[src/rtl/coin_travel_engine_pkg.sv]
// Shared definitions for the coin travel engine: travel codes, waypoints, FSM states.
// Latency: n/a (constants and pure functions only).
// Backpressure: n/a.
package coin_travel_engine_pkg;

  // Leg request codes from the transaction controller
  localparam logic [2:0] TRAVEL_NONE = 3'b000;
  localparam logic [2:0] TRAVEL_1    = 3'b001;
  localparam logic [2:0] TRAVEL_2    = 3'b010;
  localparam logic [2:0] TRAVEL_3    = 3'b011;
  localparam logic [2:0] TRAVEL_4    = 3'b101;

  // Station waypoints on the 160x120 display
  localparam logic [7:0] WP0_X = 8'd8;
  localparam logic [6:0] WP0_Y = 7'd60;
  localparam logic [7:0] WP1_X = 8'd40;
  localparam logic [6:0] WP1_Y = 7'd60;
  localparam logic [7:0] WP2_X = 8'd80;
  localparam logic [6:0] WP2_Y = 7'd20;
  localparam logic [7:0] WP3_X = 8'd120;
  localparam logic [6:0] WP3_Y = 7'd60;
  localparam logic [7:0] WP4_X = 8'd152;
  localparam logic [6:0] WP4_Y = 7'd100;

  typedef enum logic [2:0] {
    ST_IDLE     = 3'd0,
    ST_LOAD     = 3'd1,
    ST_MOVE     = 3'd2,
    ST_DONE     = 3'd3,
    ST_WAIT_CLR = 3'd4
  } state_t;

  // Start and destination of one latched leg
  typedef struct packed {
    logic [7:0] sx;
    logic [6:0] sy;
    logic [7:0] dx;
    logic [6:0] dy;
  } route_t;

  function automatic logic route_valid(input logic [2:0] code);
    return (code == TRAVEL_1) || (code == TRAVEL_2) ||
           (code == TRAVEL_3) || (code == TRAVEL_4);
  endfunction

  function automatic route_t route_lookup(input logic [2:0] code);
    route_t r;
    case (code)
      TRAVEL_2: r = '{sx: WP1_X, sy: WP1_Y, dx: WP2_X, dy: WP2_Y};
      TRAVEL_3: r = '{sx: WP2_X, sy: WP2_Y, dx: WP3_X, dy: WP3_Y};
      TRAVEL_4: r = '{sx: WP3_X, sy: WP3_Y, dx: WP4_X, dy: WP4_Y};
      default:  r = '{sx: WP0_X, sy: WP0_Y, dx: WP1_X, dy: WP1_Y};
    endcase
    return r;
  endfunction

endpackage

[src/rtl/coin_travel_engine_step_tick_divider.sv]
// Step pacing counter: pulses tick_o once every TICKS_PER_STEP enabled cycles.
// Latency: tick_o is combinational from the count, asserted on the last cycle of each period.
// Backpressure: counting pauses while en_i is low; clr_i restarts the period from zero.
module step_tick_divider #(
  parameter int TICKS_PER_STEP = 833333
) (
  input  logic clock,
  input  logic resetn,
  input  logic clr_i,
  input  logic en_i,
  output logic tick_o
);

  localparam int CW = (TICKS_PER_STEP > 1) ? $clog2(TICKS_PER_STEP) : 1;
  localparam logic [CW-1:0] LAST = CW'(TICKS_PER_STEP - 1);

  logic [CW-1:0] cnt_q, cnt_d;

  assign tick_o = en_i && (cnt_q == LAST);

  // Next count: clear wins, otherwise advance and wrap on the tick
  always_comb begin
    cnt_d = cnt_q;
    if (clr_i) begin
      cnt_d = '0;
    end else if (en_i) begin
      cnt_d = tick_o ? '0 : cnt_q + 1'b1;
    end
  end

  // Count register
  always_ff @(posedge clock or negedge resetn) begin
    if (!resetn) cnt_q <= '0;
    else         cnt_q <= cnt_d;
  end

endmodule

[src/rtl/coin_travel_engine.sv]
// Moves the coin sprite along fixed waypoint legs and pulses done_travel on arrival.
// Latency: done_travel high in the cycle after edge 2+N*TICKS_PER_STEP from the sampling edge.
// Backpressure: one leg at a time; a held code is ignored until travel returns to 000.
// Build option COIN_TRAVEL_DIAGONAL_EN: step x and y together instead of x-then-y.
module coin_travel_engine
  import coin_travel_engine_pkg::*;
#(
  parameter int TICKS_PER_STEP = 833333,
  parameter int X_W            = 8,
  parameter int Y_W            = 7
) (
  input  logic           clock,
  input  logic           resetn,
  input  logic [2:0]     travel,
  output logic           done_travel,
  output logic [X_W-1:0] coin_x,
  output logic [Y_W-1:0] coin_y,
  output logic           coin_visible,
  output logic           busy
);

  state_t         state_q, state_d;
  route_t         route_q, route_d;
  logic [X_W-1:0] x_q, x_d, x_step, dest_x, start_x;
  logic [Y_W-1:0] y_q, y_d, y_step, dest_y, start_y;
  logic           vis_q, vis_d;
  logic           done_q, done_d;
  logic           div_clr, div_en, tick;
  logic           at_dest;

  assign dest_x  = X_W'(route_q.dx);
  assign dest_y  = Y_W'(route_q.dy);
  assign start_x = X_W'(route_q.sx);
  assign start_y = Y_W'(route_q.sy);
  assign at_dest = (x_q == dest_x) && (y_q == dest_y);

  step_tick_divider #(
    .TICKS_PER_STEP(TICKS_PER_STEP)
  ) u_div (
    .clock (clock),
    .resetn(resetn),
    .clr_i (div_clr),
    .en_i  (div_en),
    .tick_o(tick)
  );

  // One-pixel step toward the destination; never overshoots
  always_comb begin
    x_step = x_q;
    y_step = y_q;
`ifdef COIN_TRAVEL_DIAGONAL_EN
    if (x_q != dest_x) x_step = (x_q < dest_x) ? x_q + 1'b1 : x_q - 1'b1;
    if (y_q != dest_y) y_step = (y_q < dest_y) ? y_q + 1'b1 : y_q - 1'b1;
`else
    if (x_q != dest_x)      x_step = (x_q < dest_x) ? x_q + 1'b1 : x_q - 1'b1;
    else if (y_q != dest_y) y_step = (y_q < dest_y) ? y_q + 1'b1 : y_q - 1'b1;
`endif
  end

  // Leg FSM: latch route, load start, pace steps, pulse done, wait for release
  always_comb begin
    state_d = state_q;
    route_d = route_q;
    x_d     = x_q;
    y_d     = y_q;
    vis_d   = vis_q;
    div_clr = 1'b0;
    div_en  = 1'b0;
    case (state_q)
      ST_IDLE: begin
        if (route_valid(travel)) begin
          route_d = route_lookup(travel);
          state_d = ST_LOAD;
        end
      end
      ST_LOAD: begin
        if (travel == TRAVEL_NONE) begin
          state_d = ST_IDLE;
        end else begin
          x_d     = start_x;
          y_d     = start_y;
          vis_d   = 1'b1;
          div_clr = 1'b1;
          state_d = ST_MOVE;
        end
      end
      ST_MOVE: begin
        if (travel == TRAVEL_NONE) begin
          state_d = ST_IDLE;
        end else if (at_dest) begin
          state_d = ST_DONE;
        end else begin
          div_en = 1'b1;
          if (tick) begin
            x_d = x_step;
            y_d = y_step;
          end
        end
      end
      ST_DONE: state_d = ST_WAIT_CLR;
      ST_WAIT_CLR: begin
        if (travel == TRAVEL_NONE) state_d = ST_IDLE;
      end
      default: state_d = ST_IDLE;
    endcase
  end

  assign done_d = (state_d == ST_DONE);

  // State, route, position and registered done pulse
  always_ff @(posedge clock or negedge resetn) begin
    if (!resetn) begin
      state_q <= ST_IDLE;
      route_q <= '0;
      x_q     <= X_W'(WP0_X);
      y_q     <= Y_W'(WP0_Y);
      vis_q   <= 1'b0;
      done_q  <= 1'b0;
    end else begin
      state_q <= state_d;
      route_q <= route_d;
      x_q     <= x_d;
      y_q     <= y_d;
      vis_q   <= vis_d;
      done_q  <= done_d;
    end
  end

  assign done_travel  = done_q;
  assign coin_x       = x_q;
  assign coin_y       = y_q;
  assign coin_visible = vis_q;
  assign busy         = (state_q != ST_IDLE);

endmodule

[config.mk]
export PLATFORM = ihp-sg13g2
export DESIGN_NAME = coin_travel_engine
export DESIGN_NICKNAME = d
export VERILOG_FILES = /design/src/rtl/coin_travel_engine_pkg.sv /design/src/rtl/coin_travel_engine_step_tick_divider.sv /design/src/rtl/coin_travel_engine.sv
export SDC_FILE = /design/constraint.sdc
export NUM_CORES = 1
export LEC_CHECK = 0
export ABC_AREA = 1
export BUFFER_PORTS_ARGS = -buffer_cell sg13g2_buf_2
export CAP_MARGIN = 20
export CORE_ASPECT_RATIO = 0.7
export CORE_UTILIZATION = 60
export DETAILED_ROUTE_END_ITERATION = 8
export HOLD_SLACK_MARGIN = 0.1
export PLACE_DENSITY_LB_ADDON = 0.05
export SKIP_LAST_GASP = 1
export SYNTH_ARGS = -nofsm -noshare
export SYNTH_HDL_FRONTEND = slang
export SYNTH_SLANG_ARGS = --single-unit
[constraint.sdc]
create_clock -name clock -period 2.4 [get_ports clock]
set_clock_uncertainty 0.15 [all_clocks]
set_input_delay 0.36 -clock clock [delete_from_list [all_inputs] [get_ports clock]]
set_output_delay 0.36 -clock clock [all_outputs]
set_load 0.005 [all_outputs]
[ihp-sg13g2_excerpts/config.mk]
# Some lines of ihp-sg13g2/config.mk
# The design's config.mk overrides what is set with ?=.
export DONT_USE_CELLS += \
sg13g2_lgcp_1 \
sg13g2_sighold \
sg13g2_slgcp_1 \
sg13g2_dfrbp_2
export CORE_MARGIN ?= 17.5
export PLACE_DENSITY ?= 0.65
export MIN_ROUTING_LAYER    ?= Metal2
export MAX_ROUTING_LAYER    ?= Metal5
[ihp-sg13g2_excerpts/tech.lef]
# Some lines of ihp-sg13g2/lef/sg13g2_tech.lef
LAYER Metal1
  TYPE ROUTING ;
  DIRECTION HORIZONTAL ;
  PITCH 0.42 ;
  WIDTH 0.16 ;
END Metal1
LAYER Metal2
  TYPE ROUTING ;
  DIRECTION VERTICAL ;
  PITCH 0.48 ;
  WIDTH 0.20 ;
END Metal2
LAYER Metal3
  TYPE ROUTING ;
  DIRECTION HORIZONTAL ;
  PITCH 0.42 ;
  WIDTH 0.20 ;
END Metal3
LAYER Metal4
  TYPE ROUTING ;
  DIRECTION VERTICAL ;
  PITCH 0.48 ;
  WIDTH 0.20 ;
END Metal4
LAYER Metal5
  TYPE ROUTING ;
  DIRECTION HORIZONTAL ;
  PITCH 0.42 ;
  WIDTH 0.20 ;
END Metal5
# Some lines of ihp-sg13g2/lef/sg13g2_stdcell.lef
SITE CoreSite
  CLASS CORE ;
  SIZE 0.48 BY 3.78 ;
END CoreSite
[ihp-sg13g2_excerpts/setRC.tcl]
# Some lines of ihp-sg13g2/setRC.tcl
# kohm/um and pF/um, for estimates until the routed wires are extracted.
set_layer_rc -layer Metal2 -resistance 2.53519E-03 -capacitance 1.69121E-04
set_layer_rc -layer Metal3 -resistance 1.54329E-03 -capacitance 1.82832E-04
set_layer_rc -layer Metal4 -resistance 6.31424E-04 -capacitance 1.66454E-04
set_layer_rc -layer Metal5 -resistance 6.84051E-04 -capacitance 8.57431E-05
set_wire_rc -signal -resistance 2.07259E-03 -capacitance 1.73072E-04
set_wire_rc -clock -resistance 2.48603E-03 -capacitance 1.44812E-04
[ihp-sg13g2_excerpts/cells.lib]
/* An excerpt, not the whole library; the values are those that the flow read. Cells: for some kinds
   of gate, the type with the most instances after synthesis of run 1. Some cells of the worst setup
   path after layout of run 1 are included. Some of that path's arcs have their delay table, with
   only the index points near the path's slews and loads. Where several tables fit an arc's edges,
   the slowest sets its delay; tables that set no delay on this path are left out. The other tables
   are samples, cut to their first index points. Everything else is left out. */
/* ihp-sg13g2/lib/sg13g2_stdcell_typ_1p20V_25C.lib */
library (sg13g2_stdcell_typ_1p20V_25C) {
  delay_model : table_lookup;
  capacitive_load_unit (1,pf);
  leakage_power_unit : "1pW";
  time_unit : "1ns";
  voltage_unit : "1V";
  nom_temperature : 25;
  nom_voltage : 1.2;
  operating_conditions (sg13g2_stdcell_typ_1p20V_25C) {
    process : 1;
    temperature : 25;
    voltage : 1.2;
  }
  power_lut_template (POWER_7x7ds1) {
    variable_1 : input_transition_time;
    variable_2 : total_output_net_capacitance;
  }
  lu_table_template (TIMING_DELAY_7x7ds1) {
    variable_1 : input_net_transition;
    variable_2 : total_output_net_capacitance;
  }
  power_lut_template (passive_POWER_7x1ds1) {
    variable_1 : input_transition_time;
  }
  cell (sg13g2_dfrbpq_1) {
    area : 48.9888;
    cell_leakage_power : 510.516;
    pin (Q) {
      direction : "output";
      function : "IQ";
    }
    pin (CLK) {
      direction : "input";
      capacitance : 0.00276968;
      internal_power () {
        rise_power (passive_POWER_7x1ds1) {
          index_1 ("0.0186, 0.0966");
          values ( \
            "0.0110468, 0.0106605" \
          );
        }
      }
    }
    pin (D) {
      direction : "input";
      capacitance : 0.00141962;
    }
    pin (RESET_B) {
      direction : "input";
      capacitance : 0.00508666;
    }
    ff (IQ,IQN) {
      clear : "RESET_B'";
      clocked_on : "CLK";
      next_state : "D";
    }
  }
  cell (sg13g2_inv_1) {
    area : 5.4432;
    cell_leakage_power : 63.0032;
    pin (Y) {
      direction : "output";
      function : "!(A)";
      timing () {
        related_pin : "A";
        timing_sense : negative_unate;
        timing_type : combinational;
        cell_fall (TIMING_DELAY_7x7ds1) {
          index_1 ("0.0186, 0.0966, 0.174");
          index_2 ("0.001, 0.0234");
          values ( \
            "0.0198838, 0.0721482", \
            "0.0396842, 0.11785", \
            "0.0504068, 0.151895" \
          );
        }
      }
    }
    pin (A) {
      direction : "input";
      capacitance : 0.00286745;
    }
  }
  cell (sg13g2_nand2_1) {
    area : 7.2576;
    cell_leakage_power : 81.2456;
    pin (Y) {
      direction : "output";
      function : "!(A*B)";
      internal_power () {
        related_pin : "B";
        rise_power (POWER_7x7ds1) {
          index_1 ("0.0186, 0.0966, 0.174");
          index_2 ("0.001, 0.0234, 0.039");
          values ( \
            "0.00191815, 0.00206323, 0.00203896", \
            "0.00176814, 0.00192937, 0.00193448", \
            "0.00188254, 0.00186873, 0.00190522" \
          );
        }
      }
    }
    pin (A) {
      direction : "input";
      capacitance : 0.00288593;
    }
    pin (B) {
      direction : "input";
      capacitance : 0.00297812;
    }
  }
  cell (sg13g2_nand2_2) {
    area : 10.8864;
    pin (Y) {
      direction : "output";
      function : "!(A*B)";
      timing () {
        related_pin : "A";
        timing_sense : negative_unate;
        timing_type : combinational;
        cell_fall (TIMING_DELAY_7x7ds1) {
          index_1 ("0.0186, 0.0966");
          index_2 ("0.001, 0.0468");
          values ( \
            "0.027759, 0.128487", \
            "0.0486642, 0.169885" \
          );
        }
      }
    }
    pin (A) {
      direction : "input";
      capacitance : 0.00559162;
    }
    pin (B) {
      direction : "input";
      capacitance : 0.00571313;
    }
  }
  cell (sg13g2_nor2_1) {
    area : 7.2576;
    cell_leakage_power : 82.9235;
    pin (Y) {
      direction : "output";
      function : "!(A+B)";
    }
    pin (A) {
      direction : "input";
      capacitance : 0.00304068;
    }
    pin (B) {
      direction : "input";
      capacitance : 0.00291906;
    }
  }
  cell (sg13g2_nor2_2) {
    area : 10.8864;
    pin (Y) {
      direction : "output";
      function : "!(A+B)";
      timing () {
        related_pin : "B";
        timing_sense : negative_unate;
        timing_type : combinational;
        cell_fall (TIMING_DELAY_7x7ds1) {
          index_1 ("0.0186, 0.0966");
          index_2 ("0.0234, 0.039");
          values ( \
            "0.0476104, 0.0650549", \
            "0.0870498, 0.10944" \
          );
        }
      }
    }
    pin (A) {
      direction : "input";
      capacitance : 0.00580332;
    }
    pin (B) {
      direction : "input";
      capacitance : 0.00560432;
    }
  }
  cell (sg13g2_o21ai_1) {
    area : 9.072;
    pin (Y) {
      direction : "output";
      function : "!((A1+A2)*B1)";
      timing () {
        related_pin : "B1";
        timing_sense : negative_unate;
        timing_type : combinational;
        when : "(!A1 * A2)";
        cell_rise (TIMING_DELAY_7x7ds1) {
          index_1 ("0.0186, 0.0966");
          index_2 ("0.001, 0.0234, 0.039");
          values ( \
            "0.0262113, 0.103863, 0.156151", \
            "0.049992, 0.147256, 0.200681" \
          );
        }
      }
    }
    pin (A1) {
      direction : "input";
      capacitance : 0.00337155;
    }
    pin (A2) {
      direction : "input";
      capacitance : 0.0033406;
    }
    pin (B1) {
      direction : "input";
      capacitance : 0.00320963;
    }
  }
  cell (sg13g2_xor2_1) {
    area : 14.5152;
    pin (X) {
      direction : "output";
      function : "(A^B)";
      timing () {
        related_pin : "B";
        timing_sense : positive_unate;
        timing_type : combinational;
        when : "!A";
        cell_rise (TIMING_DELAY_7x7ds1) {
          index_1 ("0.0966, 0.174, 0.3294");
          index_2 ("0.001, 0.0234, 0.039");
          values ( \
            "0.106176, 0.236836, 0.326459", \
            "0.127468, 0.258204, 0.347816", \
            "0.158904, 0.289961, 0.379787" \
          );
        }
      }
    }
    pin (A) {
      direction : "input";
      capacitance : 0.00574527;
    }
    pin (B) {
      direction : "input";
      capacitance : 0.00513561;
    }
  }
}
==> After elaboration in Yosys (flattened, before gate mapping) <==
Index checks and enable logic that the tools add are counted.
{ "word_totals": {"ff_bits": 70, "latchBits": 0, "ramBits": 0, "romBits": 0, "input_bits": 5, "out_inout_bits": 18, "wordCells": 83, "memories": 0} }
{ "classes": {"n_addsub": 5, "mul": 0, "div": 0, "order_cmp": 2, "eq_ne": 21, "shift": 0, "muxes": 30, "bitwise_logic": 1, "n_reduce_logical": 14} }
{ "op_table": {"columns": ["op", "count"], "rows": [
  ["$pmux W29 S3", 1],
  ["$mux W20", 3],
  ["$mux W7", 7],
  ["$mux W8", 6],
  ["$add A20 B1 Y20 const B", 1],
  ["$eq A20 B20 Y1 const B", 1],
  ["$pmux W8 S2", 1],
  ["$eq A3 B2 Y1 const B", 5],
  ["$pmux W3 S5", 1],
  ["$pmux W7 S2", 1],
  ["$mux W3", 4],
  ["$ne A2 B2 Y1 const B", 6],
  ["$add A8 B1 Y8 const B", 1],
  ["$eq A8 B8 Y1", 1],
  ["$lt A8 B8 Y1", 1],
  ["$ne A8 B8 Y1", 1],
  ["$sub A8 B1 Y8 const B", 1],
  ["$add A7 B1 Y7 const B", 1],
  ["$eq A7 B7 Y1", 1],
  ["$lt A7 B7 Y1", 1],
  ["$ne A7 B7 Y1", 1],
  ["$reduce_and A7 Y1", 1],
  ["$sub A7 B1 Y7 const B", 1],
  ["$eq A3 B1 Y1 const B", 2],
  ["12 further kinds", 23]
]} }

==> Logic depth before layout (Yosys ltp) <==
Gate-level depths: netlist of run 1.
{ "depth": {"ltp_word": 10, "depth_mapped": 18, "mapped_depth_nobuf": 18} }

==> Cells and area by module <==
From an unflattened synthesis of run 1, not the netlist that was laid out.
{ "hier_totals": {"cells_unflattened": 405, "hier_area_um2": 5462.9} }
{ "modules_own_cells": {"columns": ["mod", "n_inst", "cells_each", "area_per_inst_um2", "seq_area_each_um2"], "rows": [
  ["coin_travel_engine", 1, 271, 3517.9, 1469.7],
  ["step_tick_divider", 1, 134, 1945.0, 979.8]
]} }

==> Least setup slack after synthesis of run 1 <==
No wires, ideal clock.
{ "synth_timing": {"kind": "reg2reg", "from": "reg x_q[6] (netlist: coin_x[6])", "to": "reg x_q[7] (netlist: coin_x[7])", "setup_time_ns": 0.119, "arrival_ns": 1.396, "required_ns": 2.131, "slack_ns": 0.734, "path_stages_with_launch": 16, "path_buffers": 0, "synth_period_minus_slack_ns": 1.666, "path_cell_list": "dfrbpq_1 -> xor2_1 -> nor2_2 -> nor2b_2 -> nor2_2 -> inv_4 -> nand2_2 -> nand2_2 -> o21ai_1 -> nand3_1 -> nand2_2 -> nand3_1 -> nand2_1 -> nand2_1 -> nand3_1 -> nand2_1"} }
{ "synth_between": {"elab_chain_len": 8, "word_cells_on_any_way": 20, "cone_classes": "add/sub (2); order compare (1); eq/ne (5); mux (9); reduce/logical (3)"} }
{ "synth_lines": {"columns": ["element", "line_no", "rtl"], "rows": [
  ["from (decl)", "coin_travel_engine.sv:24", "logic [X_W-1:0] x_q, x_d, x_step, dest_x, start_x;"],
  ["from (signal assigned)", "coin_travel_engine.sv:115", "x_q <= X_W'(WP0_X);"],
  ["parallel branches: the longest is 8 deep, another holds $sub A8 B1 Y8", null, null]
]} }
Parallel ways; which one is timed is not known. The select of a mux whose other input is x is not followed.
A chain may end at the register's enable or synchronous reset.

==> Worst setup path after layout of run 1 <==
{ "layout_timing": {"from": "reg x_q[7] (netlist: coin_x[7])", "to": "reg x_q[2] (netlist: coin_x[2])"} }
{ "layout_between": {"elab_chain_len": 8, "word_cells_on_any_way": 18, "cone_classes": "order compare (1); eq/ne (5); mux (9); reduce/logical (3)"} }
{ "layout_lines": {"columns": ["element"], "rows": [
  ["parallel branches: the longest is 8 deep, another holds $lt A8 B8 Y1"]
]} }
Parallel ways; which one is timed is not known. The select of a mux whose other input is x is not followed.

==> The excerpt's cells in the synthesized netlist of run 1 <==
{ "synth_cell_usage": {"columns": ["cell_type", "count", "area_um2"], "rows": [
  ["nand2_1", 61, 442.7],
  ["inv_1", 57, 310.3],
  ["dfrbpq_1", 50, 2449.4],
  ["nor2_1", 40, 290.3],
  ["o21ai_1", 32, 290.3],
  ["nand2_2", 14, 152.4],
  ["nor2_2", 7, 76.2],
  ["xor2_1", 4, 58.1],
  ["types not in the excerpt (23)", 131, 1362.3],
  ["total", 396, 5432.0]
]} }

==> Slew, load and delay along the final worst setup path of run 1 <==
Extracted parasitics: loads include the wires, and delays are computed at the effective capacitance, not at the whole load.
{ "layout_path_start": {"kind": "reg2reg", "launch_clk_at_ns": 0.2324} }
{ "layout_arcs": {"columns": ["cell_type", "arc", "edges", "input_wire_delay_ns", "in_slew_ns", "fanout", "load_cap_pF", "arc_delay_ns"], "rows": [
  ["dfrbpq_1", "CLK -> Q", "rise -> rise", 0.0000, 0.0484, 6, 0.0350, 0.2682],
  ["xor2_1", "B -> X", "rise -> rise", 0.0005, 0.1474, 1, 0.0065, 0.1522],
  ["nor2_2", "A -> Y", "rise -> fall", 0.0000, 0.0846, 4, 0.0168, 0.0735],
  ["nor2b_2", "B_N -> Y", "fall -> fall", 0.0002, 0.0485, 2, 0.0105, 0.0966],
  ["nand2_1", "A -> Y", "fall -> rise", 0.0000, 0.0337, 2, 0.0080, 0.0481],
  ["inv_1", "A -> Y", "rise -> fall", 0.0000, 0.0499, 2, 0.0130, 0.0612],
  ["nand2_2", "B -> Y", "fall -> rise", 0.0001, 0.0508, 3, 0.0181, 0.0619],
  ["nand2_2", "A -> Y", "rise -> fall", 0.0004, 0.0533, 2, 0.0168, 0.0748],
  ["inv_4", "A -> Y", "fall -> rise", 0.0002, 0.0646, 7, 0.0382, 0.0584],
  ["nor2_2", "B -> Y", "rise -> fall", 0.0010, 0.0526, 4, 0.0278, 0.0701],
  ["inv_4", "A -> Y", "fall -> rise", 0.0004, 0.1189, 5, 0.0265, 0.0614],
  ["nand2_2", "A -> Y", "rise -> fall", 0.0003, 0.0493, 6, 0.0341, 0.1145],
  ["a21oi_2", "B1 -> Y", "fall -> rise", 0.0003, 0.1135, 7, 0.0471, 0.2202],
  ["inv_4", "A -> Y", "rise -> fall", 0.0008, 0.2166, 6, 0.0266, 0.0764],
  ["nor2_2", "B -> Y", "fall -> rise", 0.0002, 0.0557, 4, 0.0239, 0.1168],
  ["nand3b_1", "B -> Y", "rise -> fall", 0.0004, 0.1159, 1, 0.0040, 0.1051],
  ["o21ai_1", "B1 -> Y", "fall -> rise", 0.0000, 0.0688, 1, 0.0018, 0.0446]
]} }
{ "layout_path_end": {"arrival_ns": 1.9416, "required_ns": 2.3534, "slack_ns": 0.4119} }

==> results.md, run 1 <==
- GRT Max-Usage Layer: Metal2
- Worst Tran Pin Value: 351 ps
- Via count of the first global-routing pass: 2765
- Biggest area consumer among synthesized cells: dfrbpq_1
- Required @ worst endpoint: 2350 ps
- Slew Limit Fails: 0
- ANT cells: 0
- Crit path DAT: between 1500 and 2000 ps
- Cell Area, Placed: 5720 um^2
- Largest net degree at the start of global routing: 9
- Synth Flop Type: dfrbpq_1
- Area share of the largest cell type after synthesis: around 45%
- RSZ-0062 raised after global routing: false
- Max-fanout violation count: 0
- TritonCTS clock tree: done
- Die area: around 17000 um^2
- Distinct cells, synth: 31
- CTS Sinks: 50
- P_leak: 0.197 uW
- Crit Path Max Fanout: 7
- Setup violators final: 0
- DRT iter0 DRCs: roughly 160
- DRC: 0
- Compound-Gate Fraction of Synth Area: 13.3%
- Synth Instances: 396
- Site Rows: 20
- FF-to-FF setup slack: ~410 ps
- Placed Cells: 429
- Tcrit/Tclk final: 82.8%
- GR Metal3 Demand/Resource: about 15%
- Initial antenna violation count: 0
- Gpl congestion: approximately 0.49
- Vias: approximately 2600
- Mapped Nets: 401
- Setup TNS: 0 ps
- Hold slack final: 153 ps
- Gr ovfl total: 0
- Antenna viol nets, final: 0
- Nets: 445
- Flops & latches, synth: 50
- Top cells by count, synth: nand2_1, inv_1, dfrbpq_1
- H-tree lvl count: 3
- Metal2 wire length: between 4000 and 5000 um
- Status: completed
- WL/cell: around 21 um
- Global-route wire length before repair: approximately 15000 um
- Clk buf depth: 2
- Peak VDD IR: 0.00971 V
- Most instantiated library cell after synthesis: nand2_1
- Number of hold buffers added after cts: 0
- Latest clock arrival within the worst-skew pair: around 240 ps
- Hold path depth: 2
- DIE HEIGHT: roughly 110 um
- Combinational family with the most area after synthesis: simple AND/OR/NAND/NOR gates
- Pwr Density: approximately 630 nW/um^2
- Die span in x: roughly 150 um
- Area delta synth->final: 8.22%
- Worst-path clk slew: 50 ps
- Clock Root Buffer: buf_4
- Post-Syn Area: ~5400 um^2
- Xor and xnor area share after synthesis: 2.67%
- Non-Filler Instances: around 440
- Setup CP Type: reg2reg
- Syn Area/Cell: 13.7 um^2
- Worst setup EP type: register
- Share of cells above drive strength 1: between 10% and 20%
- Max Cap Violations: 0
- Hold WC Path Type: in2reg
- Starting density of the core: a little under two thirds
- R2r worst-path depth: 16
- CTS buffer count: 9
- Min Clock Period, post-route: around 2000 ps
- GRT Total Usage: ~7.9%
- # Taps: 0
- DRT Pass-1 Iters: 4
- Final HPWL DP: between 7000 and 8000 um
- Port Buf Inserts: 22
- Post-CTS sizing: 0
- Grt Metal4 use: 0%
- Register area share after synthesis: between 40% and 50%
- Postcts setup bufs: 0
- Wirelength, routed: around 9400 um
- Final Hold Vio Count: 0
- Final Cell Area: 5880 um^2
- Mux cell area share after synthesis: 0%
- Metal4 WL post-DR: between 90 and 100 um
- Achievable Freq: about 500 MHz
- DR vias/cell: 5.95
- Startpoint type of the worst setup path: register
- Relative slew margins: 86.0%
- Synth top area cells: dfrbpq_1, nand2_1, inv_1
- Grt Metal2 use: between 15 and 20%
- Core footprint: 8560 um^2
- Metal3 Wirelength: a little under 5000 um
- Io pins: 23
- Simple-Gate Fraction of Synth Area: between 30 and 40%
- YS warnings: 1
-- state kept, by name, summed over array words and instances (netlist names), 3 cells and up --
name         flops
dest_y           4
coin_y           7
dest_x           3
u_div.cnt_q     20
state_q          3
start_x          3
coin_x           8
-- power by group --
| group | internal [uW] | switching (uW) | total [uW] |
|---|---|---|---|
| clock | 146 | 188 | 334 |
| sequential | 1470 | 153 | 1620 |
| combinational | 643 | 1090 | 1740 |
-- worst paths after layout --
| kind | from | endpoint |
|---|---|---|
| hold reg to reg | start_x[3] | start_x[3] |
| hold / removal | travel[0] | start_x[3] |
| setup reg to reg | coin_x[7] | coin_x[2] |
| min in group asynchronous | resetn | u_div.cnt_q[8] |
| max in group asynchronous | resetn | start_x[5] |
| setup / recovery | coin_x[7] | coin_x[2] |
-- logic make-up after synthesis --
kind of cell	count (synthesis)
AO/OA/AOI/OAI	73
XOR/XNOR	10
buffers and inverters	70
AND/OR/NAND/NOR	193
flip-flops	50
-- area by class of cell --
| cell class | instances | area [um^2] |
|---|---|---|
| fill | 417 | 2690 |
| multi-input combinational | 276 | 2560 |
| sequential | 50 | 2450 |
| inverter | 68 | 408 |
| timing repair buffer | 35 | 298 |
| clock buffer | 9 | 131 |
| clock inverter | 6 | 32.7 |
-- routing by layer --
metal   part of all wire (%)  vias up
Metal2                    46     1182
Metal5                     0        -
Metal3                    53       31
Metal4                   1.0        0
Metal1                     -     1428
-- layout by cell type, fill, tap and decap left out, types with 2 or more instances in the layout --
master and instances:
nor2b_1 5, nand2b_1 5, dfrbpq_1 50, buf_4 9, a21o_1 2, and2_1 2, o21ai_1 32, buf_1 11
inv_2 6, nor3_1 14, nand4_1 6, inv_1 63, a21oi_2 2, nor4_2 3, a21oi_1 25, nor2_2 7
xnor2_1 6, nor2_1 40, nand2_1 61, and3_1 3, inv_4 5, a221oi_1 5, nand2_2 14, a22oi_1 7
nand3_1 25, nand3b_1 3, buf_2 24, xor2_1 4
-- critical path, stage by stage (launching register included) --
cell and delay, ps:
dfrbpq_1 270, xor2_1 150, nor2_2 70, nor2b_2 100
nand2_1 50, inv_1 60, nand2_2 60, nand2_2 70
inv_4 60, nor2_2 70, inv_4 60, nand2_2 110
a21oi_2 220, inv_4 80, nor2_2 120, nand3b_1 110
o21ai_1 40
-- through the flow --
stage | setup WS, ps | util (%) | power, uW
CTS | 418 | 68.6 | 3680
detailed placement | 266 | 66.7 | 3350
finish | 412 | 68.6 | 3690
global route | 200 | 68.6 | 3980
floorplan | 734 | - | 2900
global placement | 391 | 66.7 | 3310
Note: power is estimated with default switching activity, not from simulation.
==> run 2: changes to the inputs <==
CORE_UTILIZATION = 54   (was 60)
clock period = 1.8 ns   (was 2.4 ns; I/O delays follow)
==> run 2 against run 1 <==
Net effect: design area rose by 9.5%; sequential cell count stayed put; highest routed layer is now Metal5; clock-buffer cell count unchanged; routed wire length rose by 17%; critical path depth up 2; setup slack got worse by 400 ps; sequential power is 33% higher; final cell count rose by 13%; sequential share of layout area is 3.3 points lower.
==> results.md, run 2 (synthesized netlist as in run 1, its figures left out) <==
- Worst Tran Pin Value: approximately 370 ps
- Setup CP Type: reg2reg
- Max Cap Violations: 0
- GRT Total Usage: 7.86%
- Worst-path clk slew: ~50 ps
- Min Clock Period, post-route: between 1500 and 2000 ps
- Initial antenna violation count: 0
- Largest net degree at the start of global routing: 9
- Critical-path cell list: buf_1 -> nor2_2 -> a21oi_1 -> nand2_1 -> a21oi_2 -> nand2_2 -> nand2_2 -> inv_2 -> nor2_2 -> a21oi_2 -> nand2_2 -> nand3_1 -> nand2_2 -> nand2_1 -> nand3_1 -> nand3_1 -> nand2_1 -> nand2_1
- Site Rows: 21
- RSZ-0062 raised after global routing: true
- Core footprint: 9490 um^2
- Antenna viol nets, final: 0
- Final HPWL DP: approximately 8500 um
- ANT cells: 0
- Final Hold Vio Count: 0
- CTS buffer count: 9
- Crit path largest cell delay: ~210 ps
- Gr ovfl total: 0
- Peak VDD IR: around 0.025 V
- Gpl congestion: approximately 0.49
- Vias: 2969
- Io pins: 23
- Port Buf Inserts: 22
- Clock Root Buffer: buf_4
- Most frequent cells in the layout: buf_1, inv_1, nand2_1
- Metal3 Wirelength: ~5700 um
- Pwr Density: 844 nW/um^2
- Hold slack final: around 120 ps
- Multi-input combinational cell area: approximately 2700 um^2
- Filler cell count: 499
- Required @ worst endpoint: around 1800 ps
- Status: completed
- DRT iter0 DRCs: 135
- CP max stage cell: dfrbpq_2
- Slew Limit Fails: 0
- # Taps: 0
- Top sig layer: Metal5
- Via count of the first global-routing pass: roughly 2900
- Worst setup EP type: register
- Relative slew margins: 85.3%
- Sequential standard cell area: roughly 2500 um^2
- Wirelength, routed: about 11000 um
- Largest register FFs: 20
- Setup TNS: 0 ps
- DRC: 0
- Metal2 wire length: approximately 5000 um
- P_leak: about 0.22 uW
- Leading cell type in the layout, fill and taps excluded: buf_1
- Tcrit/Tclk final: between 90 and 100%
- DIE HEIGHT: 119 um
- Nets: roughly 500
- DRT Pass-1 Iters: 4
- CTS Sinks: 50
- TritonCTS clock tree: done
- WL/cell: around 22 um
- Reg with most FFs: u_div.cnt_q
- Global-route wire length before repair: approximately 17000 um
- H-tree lvl count: 3
- Setup violators final: 0
- Metal4 WL post-DR: between 300 and 400 um
- Crit path DAT: between 1500 and 2000 ps
- DR vias/cell: ~6
- Crit Path Max Fanout: 4
- Area delta synth->final: 18.5%
- Die area: roughly 18000 um^2
- Hold WC Path Type: in2async
- Max-fanout violation count: 0
- Die span in x: approximately 150 um
- Share of cells above drive strength 1: about 23%
- Achievable Freq: approximately 560 MHz
- Starting density of the core: 57.3%
- Clk buf depth: 2
- Latest clock arrival within the worst-skew pair: 230 ps
- Startpoint type of the worst setup path: register
## run 2: changes by cell type in the layout (fill, tap and decap cells not counted), sizes merged
cell,delta
dlygate4sd3,+1
buf,+56
## run 2: worst max-delay path: cells and delay by family, from the launching register on
family / cells / cell delay, ps
simple gates: 13 / 940
compound gates: 3 / 230
flops: 1 / 210
buf+inv: 2 / 140
## run 2: area by class of cell
type	instances	area share (%)
sequential	50	38.3
clock inverter	6	0.507
inverter	68	6.51
multi-input combinational	276	41.3
timing repair buffer	92	11.3
clock buffer	9	2.03
## run 2: worst paths after layout
kind | startpoint | endpoint | slack [ps] | cells after the start
min | resetn | u_div.cnt_q[11] | 120 | 1
max in group asynchronous | resetn | coin_x[3] | 900 | 3
min reg2reg | coin_visible | coin_visible | 150 | 1
max reg2reg | dest_x[7] | coin_y[5] | 10 | 18
min in group clock | travel[0] | start_x[4] | 120 | 3
max | dest_x[7] | coin_y[5] | 10 | 18
## run 2: routing by layer
metal	up-vias	global-route usage, %
Metal1	1544	-
Metal2	1344	15.6
Metal3	77	15.7
Metal4	4	0
Metal5	-	0
## run 2: where the power goes
part	total [uW]	switching, uW	internal (uW)
logic	2840	1730	1110
clock network	440	245	194
registers	2150	178	1970
total	5430	2150	3280
## run 2: through the flow
stage	std cells	power [uW]	setup slack, ps	util, %	cell area [um^2]
finish	501	5430	9.69	67.9	6440
global route	501	5840	-140	67.9	6440
CTS	468	5010	23.2	63.9	6060
detailed placement	452	4570	43.0	62.0	5880
global placement	452	4510	88.3	62.0	5880
floorplan	396	3870	134	-	5430
## run 2: what timing repair did
item,4_1_cts,5_1_grt
setup endpoints to repair,0,29
gates resized for setup,0,43
endpoints found under the hold margin,1,0
setup buffers,0,34
hold buffers,1,0
